**src/rtl/bnn_param_loader_pkg.sv**
```systemverilog
// Shared types and sizes for the BNN parameter loader and its consumer.
// param_t is the word type that BNN imports for its wt/b inputs.
package bnn_param_loader_pkg;

    localparam int W     = 16;
    localparam int N_WT  = 6;
    localparam int N_B   = 3;
    localparam int N_TOT = N_WT + N_B;
    localparam int IDX_W = $clog2(N_TOT);

    typedef logic signed [W-1:0] param_t;

    typedef enum logic [1:0] {
        IDLE   = 2'd0,
        LOAD   = 2'd1,
        COMMIT = 2'd2
    } load_state_t;

endpackage

```
**src/rtl/bnn_param_loader_if.sv**
```systemverilog
// Valid/ready word stream from the parameter source into the loader.
// The master side drives words; the slave side drives in_ready.
interface bnn_param_loader_if;
    import bnn_param_loader_pkg::*;

    logic   start;
    logic   in_valid;
    logic   in_ready;
    param_t in_data;
    logic   in_last;

    modport master (
        output start,
        output in_valid,
        output in_data,
        output in_last,
        input  in_ready
    );

    modport slave (
        input  start,
        input  in_valid,
        input  in_data,
        input  in_last,
        output in_ready
    );

endinterface

```
**src/rtl/bnn_param_loader.sv**
```systemverilog
// Stages a framed stream of weights then biases in shadow registers and
// commits the whole set to wt/b in one edge once the frame closes correctly.
//
// state  | meaning
// IDLE   | waiting for start; stream ignored
// LOAD   | accepting words into shadow[idx]
// COMMIT | copying shadow into wt/b, raising params_valid
module bnn_param_loader
    import bnn_param_loader_pkg::*;
(
    input  logic              Clk,
    input  logic              Reset_n,
    bnn_param_loader_if.slave bus,
    output param_t            wt [N_WT],
    output param_t            b  [N_B],
    output logic              params_valid,
    output logic              busy,
    output logic              err
);

    localparam logic [IDX_W-1:0] LAST_IDX = IDX_W'(N_TOT - 1);

    load_state_t      state_q;
    logic [IDX_W-1:0] idx_q;
    logic [IDX_W-1:0] idx_d;
    param_t           shadow_q [N_TOT];
    param_t           wt_q     [N_WT];
    param_t           b_q      [N_B];
    logic             params_valid_q;
    logic             have_set_q;
    logic             busy_q;
    logic             err_q;
    logic             in_ready_q;

    logic xfer;
    logic frame_ok;
    logic frame_err;

    // in_ready_q is only set in LOAD, so xfer implies LOAD
    assign xfer      = bus.in_valid && in_ready_q;
    assign frame_ok  = xfer && (idx_q == LAST_IDX) && bus.in_last;
    assign frame_err = xfer && ((idx_q == LAST_IDX) != bus.in_last);
    assign idx_d     = idx_q + 1'b1;

    always_ff @(posedge Clk or negedge Reset_n) begin
        if (!Reset_n) begin
            state_q        <= IDLE;
            idx_q          <= '0;
            params_valid_q <= 1'b0;
            have_set_q     <= 1'b0;
            busy_q         <= 1'b0;
            err_q          <= 1'b0;
            in_ready_q     <= 1'b0;
            for (int i = 0; i < N_TOT; i++) shadow_q[i] <= '0;
            for (int i = 0; i < N_WT; i++)  wt_q[i]     <= '0;
            for (int i = 0; i < N_B; i++)   b_q[i]      <= '0;
        end else begin
            case (state_q)
                IDLE: begin
                    if (bus.start) begin
                        state_q    <= LOAD;
                        idx_q      <= '0;
                        err_q      <= 1'b0;
                        busy_q     <= 1'b1;
                        in_ready_q <= 1'b1;
                    end
                end
                LOAD: begin
                    if (bus.start) begin
                        idx_q <= '0;
                        err_q <= 1'b0;
                    end else if (xfer) begin
                        shadow_q[idx_q] <= bus.in_data;
                        if (idx_q == '0) params_valid_q <= 1'b0;
                        if (frame_ok) begin
                            state_q    <= COMMIT;
                            in_ready_q <= 1'b0;
                            idx_q      <= '0;
                        end else if (frame_err) begin
                            // old wt/b are untouched, so validity reverts
                            state_q        <= IDLE;
                            in_ready_q     <= 1'b0;
                            busy_q         <= 1'b0;
                            err_q          <= 1'b1;
                            idx_q          <= '0;
                            params_valid_q <= have_set_q;
                        end else begin
                            idx_q <= idx_d;
                        end
                    end
                end
                COMMIT: begin
                    for (int i = 0; i < N_WT; i++) wt_q[i] <= shadow_q[i];
                    for (int i = 0; i < N_B; i++)  b_q[i]  <= shadow_q[N_WT + i];
                    params_valid_q <= 1'b1;
                    have_set_q     <= 1'b1;
                    busy_q         <= 1'b0;
                    state_q        <= IDLE;
                end
                default: begin
                    state_q    <= IDLE;
                    in_ready_q <= 1'b0;
                    busy_q     <= 1'b0;
                end
            endcase
        end
    end

    assign bus.in_ready  = in_ready_q;
    assign wt            = wt_q;
    assign b             = b_q;
    assign params_valid  = params_valid_q;
    assign busy          = busy_q;
    assign err           = err_q;

endmodule

```
**src/flat_wrapper.sv**
```systemverilog
// flat-port wrapper written by rule: the top's interface ports become plain ports
module bnn_param_loader_flat import bnn_param_loader_pkg::*;
  (Clk, Reset_n, wt, b, params_valid, busy, err, bus_start, bus_in_valid, bus_in_data, bus_in_last, bus_in_ready);
  bnn_param_loader_if bus_i ();
  input  logic Clk;
  input  logic Reset_n;
  output param_t wt[N_WT];
  output param_t b[N_B];
  output logic params_valid;
  output logic busy;
  output logic err;
  input wire logic [$bits(bus_i.start)-1:0] bus_start;
  input wire logic [$bits(bus_i.in_valid)-1:0] bus_in_valid;
  input wire logic [$bits(bus_i.in_data)-1:0] bus_in_data;
  input wire logic [$bits(bus_i.in_last)-1:0] bus_in_last;
  output wire logic [$bits(bus_i.in_ready)-1:0] bus_in_ready;
  assign bus_i.start = bus_start;
  assign bus_i.in_valid = bus_in_valid;
  assign bus_i.in_data = bus_in_data;
  assign bus_i.in_last = bus_in_last;
  assign bus_in_ready = bus_i.in_ready;
  bnn_param_loader u_core (.Clk(Clk), .Reset_n(Reset_n), .bus(bus_i), .wt(wt), .b(b), .params_valid(params_valid), .busy(busy), .err(err));
endmodule
```
**config.mk**
```make
export PLATFORM = asap7
export DESIGN_NAME = bnn_param_loader_flat
export DESIGN_NICKNAME = d
export VERILOG_FILES = /design/src/rtl/bnn_param_loader_pkg.sv /design/src/rtl/bnn_param_loader_if.sv /design/src/rtl/bnn_param_loader.sv /design/src/flat_wrapper.sv
export SDC_FILE = /design/constraint.sdc
export NUM_CORES = 1
export LEC_CHECK = 0
export ABC_AREA = 0
export BUFFER_PORTS_ARGS = -buffer_cell BUFx2_ASAP7_75t_R
export CORE_UTILIZATION = 57
export CORNER = TC
export CTS_CLUSTER_DIAMETER = 8
export DETAILED_ROUTE_END_ITERATION = 8
export PLACE_DENSITY = 0.79
export SETUP_SLACK_MARGIN = 10.0
export SKIP_CTS_REPAIR_TIMING = 1
export SLEW_MARGIN = 20
export SYNTH_ARGS = -nofsm -noshare
export SYNTH_HDL_FRONTEND = slang
export SYNTH_SLANG_ARGS = --single-unit
```
**constraint.sdc**
```tcl
# times in ps, capacitances in fF
create_clock -name Clk -period 410 [get_ports Clk]
set_input_delay 41 -clock Clk [delete_from_list [all_inputs] [get_ports Clk]]
set_output_delay 41 -clock Clk [all_outputs]
set_load 5 [all_outputs]
```
==> flow_summary.ini, run 1 <==
[logic_synthesis]
synth_cells = 1341
ys_types = 31
yosys_warnings = 1
synth_seq_cells = 299
post_synth.cell_area_avg_sq_um = 0.147
syn_area_sq_um = 197
ys_seq_area_share_pct = 57.6

[floorplanning]
start_util_pct = 57.9
io_pins = 169
die_h_um = 20.6
row_count = 68
coreArea_sq_um = 340
die_area_sq_um = 424
fp.dieW_um = 20.6

[sta]
tightest_slew_ps = 210
fmax_mhz = 2900
clock_skew_ps = 6.14
setup_viol = 0
period_share_pct = 84.2
hold_ws_ps = 3.21
rsz0062_at_grt = no
setup-tns-final_ps = 0
drv_slew = 0
layout_setup_ws_ps = 64.9
slew_headroom_pct = 34.2
fin_crit_ps = 345
hold_viol = 0

[global_route]
grt-ovfl-total = 0
track_usage_pct = 11.8
grt_pass1_wl_mm = 6.52
grt_max_degree = 91
grt_pass1_vias = 12081

[outcome]
outcome = completed

[clock_tree]
clkSinkCount = 299
htree_num_levels = 2
clk_latency_ps = 94
tritoncts = built
clockRootBuffer = BUFx4
cts_buffers = 36
clkSlewWorstSetupHoldPaths_ps = 16
clockBufferDepth = 3

[job]
maxCapViolCount = 0

[power]
powerDensity_mw_per_mm2 = 7550
finalPower_mw = 1.74
power.leakage_nw = 174
ir_worst_vdd_mv = 2.61

[routing]
drtIter0Drc = 362
vias_per_cell = 7.15
m3_length_mm = 2.19
wl_m2_mm = 1.34
wl_mm = 4.30
firstDrtPassIters = 4
ant_nets = 0
num_vias = 13867
drc = 0
wl_per_cell_um = 2.22
wl_m4_um = 625

[critical_path]
path_cells = OR2x2, OR5x1, NOR2x1, OA21x2
cp-start-kind = register
cpPeakStageDelay_ps = 87
crit_arrival_ps = 420
crit_required_ps = 485
crit_path_end_kind = register
crit_slowest_cell = DFFASRHQNx1
critPathKind = register to register
cp_max_fo = 16

[place]
numPortBuffers = 168
place_ws_ps = 70.7
gp_congestion = 0.562
dpl.hpwl_mm = 2.77

[final_layout]
nets = 1800
n_antenna_cell = 0
drive_gt1_share_pct = 27.9
final_cell_mix = DFFASRHQNx1, TIEHIx1, INVx1
area_delta_synth_final_pct = 17.4

[hold_path]
min_path_type = input port to asynchronous set/reset pin
-- metrics by stage --
step                      utilization [%]  cells  area, sq um
final                                68.0   1939          231
after global routing                 68.0   1939          231
after CTS                            67.4   1916          229
after detailed placement             64.7   1854          220
after global placement               64.7   1854          220
after floorplan                         -   1639          210
-- synthesized netlist by cell type --
library cell	instances	area [sq um]
BUFx2	95	6.93
NOR3x1	1	0.160
TIEHIx1	1	0.0437
AO31x2	1	0.233
OR3x1	183	16.0
NAND2x1	24	2.10
INVx2	1	0.0583
AND5x1	4	0.467
OR2x2	2	0.175
AO21x2	10	1.02
AOI21x1	17	1.98
AO21x1	91	7.96
AND2x2	13	1.14
BUFx12f	1	0.262
AND3x1	18	1.57
AND4x1	66	6.74
OAI21x1	1	0.117
BUFx6f	5	0.729
BUFx3	9	0.787
AO221x1	1	0.146
NOR2x1	6	0.525
AO211x2	1	0.233
OA31x2	2	0.437
OR4x2	1	0.117
OR5x1	1	0.117
OA211x2	4	0.467
OA21x2	193	19.7
OR4x1	3	0.306
AOI211x1	3	0.525
INVx1	284	12.4
DFFASRHQNx1	299	113
-- registers in the layout, indices dropped and copies added, names as in the netlist --
| signal | flops |
|---|---|
| u_core.wt | 96 |
| u_core.params_valid | 1 |
| u_core.state_q | 2 |
| u_core.shadow_q | 144 |
| u_core.busy | 1 |
| u_core.idx_q | 4 |
| u_core.b | 48 |
| u_core.err | 1 |
| u_core.have_set_q | 1 |
| u_core.bus.in_ready | 1 |
-- cell families (layout without fill, tap and decap cells) --
kind of cell / after synthesis / after routing / synth area share, %
buffers and inverters: 395 / 559 / 10.8
AO/OA/AOI/OAI: 324 / 324 / 16.7
AND/OR/NAND/NOR: 322 / 322 / 14.9
flip-flops: 299 / 299 / 57.6
other: 1 / 299 / 0.0222
-- critical path: cells and delay by family, from the launching register on --
family / cells / cell delay [ps]
simple gates: 3 / 196
compound gates: 1 / 40
flops: 1 / 87
-- final cells by class --
cell class	count	area [sq um]
tie	299	13.1
sequential	299	113
timing repair buffer	212	16.5
fill	1800	109
multi-input combinational	646	62.2
tap	136	3.97
inverter	285	12.5
clock buffer	62	9.45
-- path summary, 6_finish.rpt --
path | slack (ps) | from | to | cells after the start
max | 65 | u_core.state_q[0] | u_core.shadow_q[68] | 4
max in group asynchronous | 341 | Reset_n | u_core.shadow_q[45] | 4
min reg2reg | 57 | u_core.err | u_core.err | 1
min in group Clk | 7 | bus_in_data[15] | u_core.shadow_q[31] | 3
min | 3 | Reset_n | u_core.shadow_q[115] | 4
max reg2reg | 65 | u_core.state_q[0] | u_core.shadow_q[68] | 4
-- layer usage --
layer / vias up / track usage [%] / share of wire (%)
M1: 4920 / - / -
M2: 7541 / 27.4 / 31
M3: 1238 / 24.7 / 51
M4: 168 / 3.37 / 15
M5: 0 / 2.47 / 3.2
M6: 0 / 0 / 0
M7: - / 0 / 0
-- power by group --
| part | switching, mW | leakage [nW] | internal, mW |
|---|---|---|---|
| clock network | 0.296 | 12.5 | 0.430 |
| registers | 0.0290 | 45.1 | 0.674 |
| logic | 0.209 | 116 | 0.106 |
(Power assumes the default switching activity.)
==> inputs of run 2 (changes only) <==
ABC_AREA = 1   (was 0)
clock period = 320 ps   (was 410 ps; I/O delays follow)
==> run 2 against run 1 <==
Net effect: the flow now finishes with violations (setup timing); critical path type unchanged; maximum frequency is 7.6% lower; largest power group is now sequential cells; combinational power is 100% higher; die area is 1.7% higher; final cell count is 3.3% higher; first-iteration DRC count is 11% higher; non-clock buffer count is 51 higher; routed wire length is 2.2% lower.
==> flow_summary.ini, run 2 <==
[routing]
firstDrtPassIters = 3
wl_per_cell_um = 2.10
ant_nets = 0
wl_mm = 4.20
drtIter0Drc = 401
drc = 0
vias_per_cell = 6.91
num_vias = 13844

[floorplanning]
die_area_sq_um = 431
fp.dieW_um = 20.8
start_util_pct = 57.6
io_pins = 169
coreArea_sq_um = 348
die_h_um = 20.8
row_count = 69

[sta]
layout_setup_ws_ps = -53.3
hold_viol = 0
fmax_mhz = 2680
tightest_slew_ps = 279
fin_crit_ps = 373
drv_slew = 0
clock_skew_ps = 7.93
setup_viol = 37
slew_headroom_pct = 12.9
period_share_pct = 117

[critical_path]
regToRegSetupSlack_ps = -53
critPathTopFamily = buffers and inverters
crit_arrival_ps = 446
crit_slowest_cell = DFFASRHQNx1
path_cells = BUFx3, INVx1, NOR2x1, BUFx24, NAND2x1, OA21x2
cpPeakStageDelay_ps = 70
cp_max_fo = 125
cp-start-kind = register
critPathKind = register to register
crit_path_end_kind = register
crit_required_ps = 393
worst-path-buf-inv = 3

[logic_synthesis]
ys_types = 25
yosys_warnings = 1
syn_area_sq_um = 201
ys_seq_area_share_pct = 56.5
synth-xor-area-share_pct = 0
synthArstFlopShare_pct = 100
yosysTopAreaCellShare_pct = 56.5
synth_seq_cells = 299
synth_comb_area_leader = simple AND/OR/NAND/NOR gates
synth_top_area_cell = DFFASRHQNx1
synth_ff_type = DFFASRHQNx1
synthSimpleGateAreaFrac_pct = 20.1
synth_common_cells = DFFASRHQNx1, NOR2x1, OA21x2
synth-compound-area-share_pct = 15.5
synth.most_common_cell = DFFASRHQNx1
synth.area.top_cells = DFFASRHQNx1, OA21x2, NOR2x1, NAND2x1, AND4x1
synth_cells = 1330
synthAdderAreaFrac_pct = 0
post_synth.cell_area_avg_sq_um = 0.151

[final_layout]
n_fill_cell = 1741
area_delta_synth_final_pct = 20.4
final_util_pct = 69.3
largest_reg_flops = 144
final_cell_mix = DFFASRHQNx1, TIEHIx1, BUFx2
drive_gt1_share_pct = 29.0
regMostFlops = u_core.shadow_q
n_antenna_cell = 0
nets = 1860

[global_route]
use_m3_pct = 22.9
grt.busiest_layer = M2
grt_pass1_wl_mm = 6.46
grt_max_degree = 126
track_usage_pct = 11.5
grt_use_m4_pct = 3.27
grt_pass1_vias = 12167
grt-ovfl-total = 0
grt_util_m2_pct = 28.0

[clock_tree]
cts_buffers = 37
clockRootBuffer = BUFx4
clkSinkCount = 299
clkSlewWorstSetupHoldPaths_ps = 16
htree_num_levels = 2
tritoncts = built
clk_latency_ps = 97
clockBufferDepth = 3

[place]
gp_congestion = 0.562
numPortBuffers = 168
dpl.hpwl_mm = 2.74

[job]
maxCapViolCount = 0

[outcome]
violations = setup timing
outcome = complete, but fails checks

[power]
power.leakage_nw = 189
ir_worst_vdd_mv = 3.99
powerDensity_mw_per_mm2 = 11300
finalPower_mw = 2.73

[hold_path]
min_path_type = input port to asynchronous set/reset pin
run 2: changes by cell type in the layout (fill, tap and decap cells not counted), sizes merged, moves of 11 or more:
cell,before,now
NAND2,24,120
INV,285,187
OAI21,1,12
AND3,18,1
AND4,66,96
NOR2,6,194
OR3,183,17
BUF,274,325
run 2: final timing paths:
check,from,end,cells past startpoint
setup / recovery,u_core.state_q[0],u_core.wt[74],6
hold / removal,Reset_n,u_core.shadow_q[10],5
setup reg to reg,u_core.state_q[0],u_core.wt[74],6
hold reg to reg,u_core.busy,u_core.busy,1
max in group asynchronous,Reset_n,u_core.shadow_q[93],7
min in group Clk,bus_in_valid,u_core.err,6
run 2: per-layer routing:
layer  share of wire [%]  routed length (um)
M7                     0                   0
M6                     0                   0
M5                   3.2                 136
M4                    13                 562
M3                    49                2070
M2                    34                1430
run 2: logic make-up after synthesis:
| family | count (synthesis) |
|---|---|
| other | 1 |
| and+or+nand+nor | 438 |
| buffers and inverters | 276 |
| AOI/OAI and AO/OA | 316 |
| DFF | 299 |
run 2: worst min-delay path: cells and delay by family:
| family | cells | cell delay [ps] |
|---|---|---|
| buffers and inverters | 5 | 104 |
run 2: metrics by stage:
step           cell area [sq um]  cells  setup slack, ps  setup TNS, ps  hold slack, ps
2_1_floorplan                214   1628             53.8              0            10.8
3_3_place_gp                 227   1877             32.9              0            43.5
3_5_place_dp                 227   1877             24.4              0            44.0
4_1_cts                      236   1942             16.2              0           -60.9
5_1_grt                      241   2003            -26.8           -556            4.20
6_report                     241   2003            -53.3          -1406            7.51
run 2: layout make-up:
cell class	count	area, sq um	area share, %
Clock inverter	3	0.467	0.193
Inverter	185	8.22	3.41
Sequential cell	299	113	47.0
Clock buffer	62	9.08	3.76
Multi-Input combinational cell	754	71.9	29.8
Tap cell	138	4.02	1.67
Timing Repair Buffer	263	21.2	8.79
Tie cell	299	13.1	5.42
run 2: power by group:
part	switching (mW)	internal [mW]
clock network	0.391	0.528
registers	0.128	1.05
logic	0.393	0.244
total	0.912	1.82
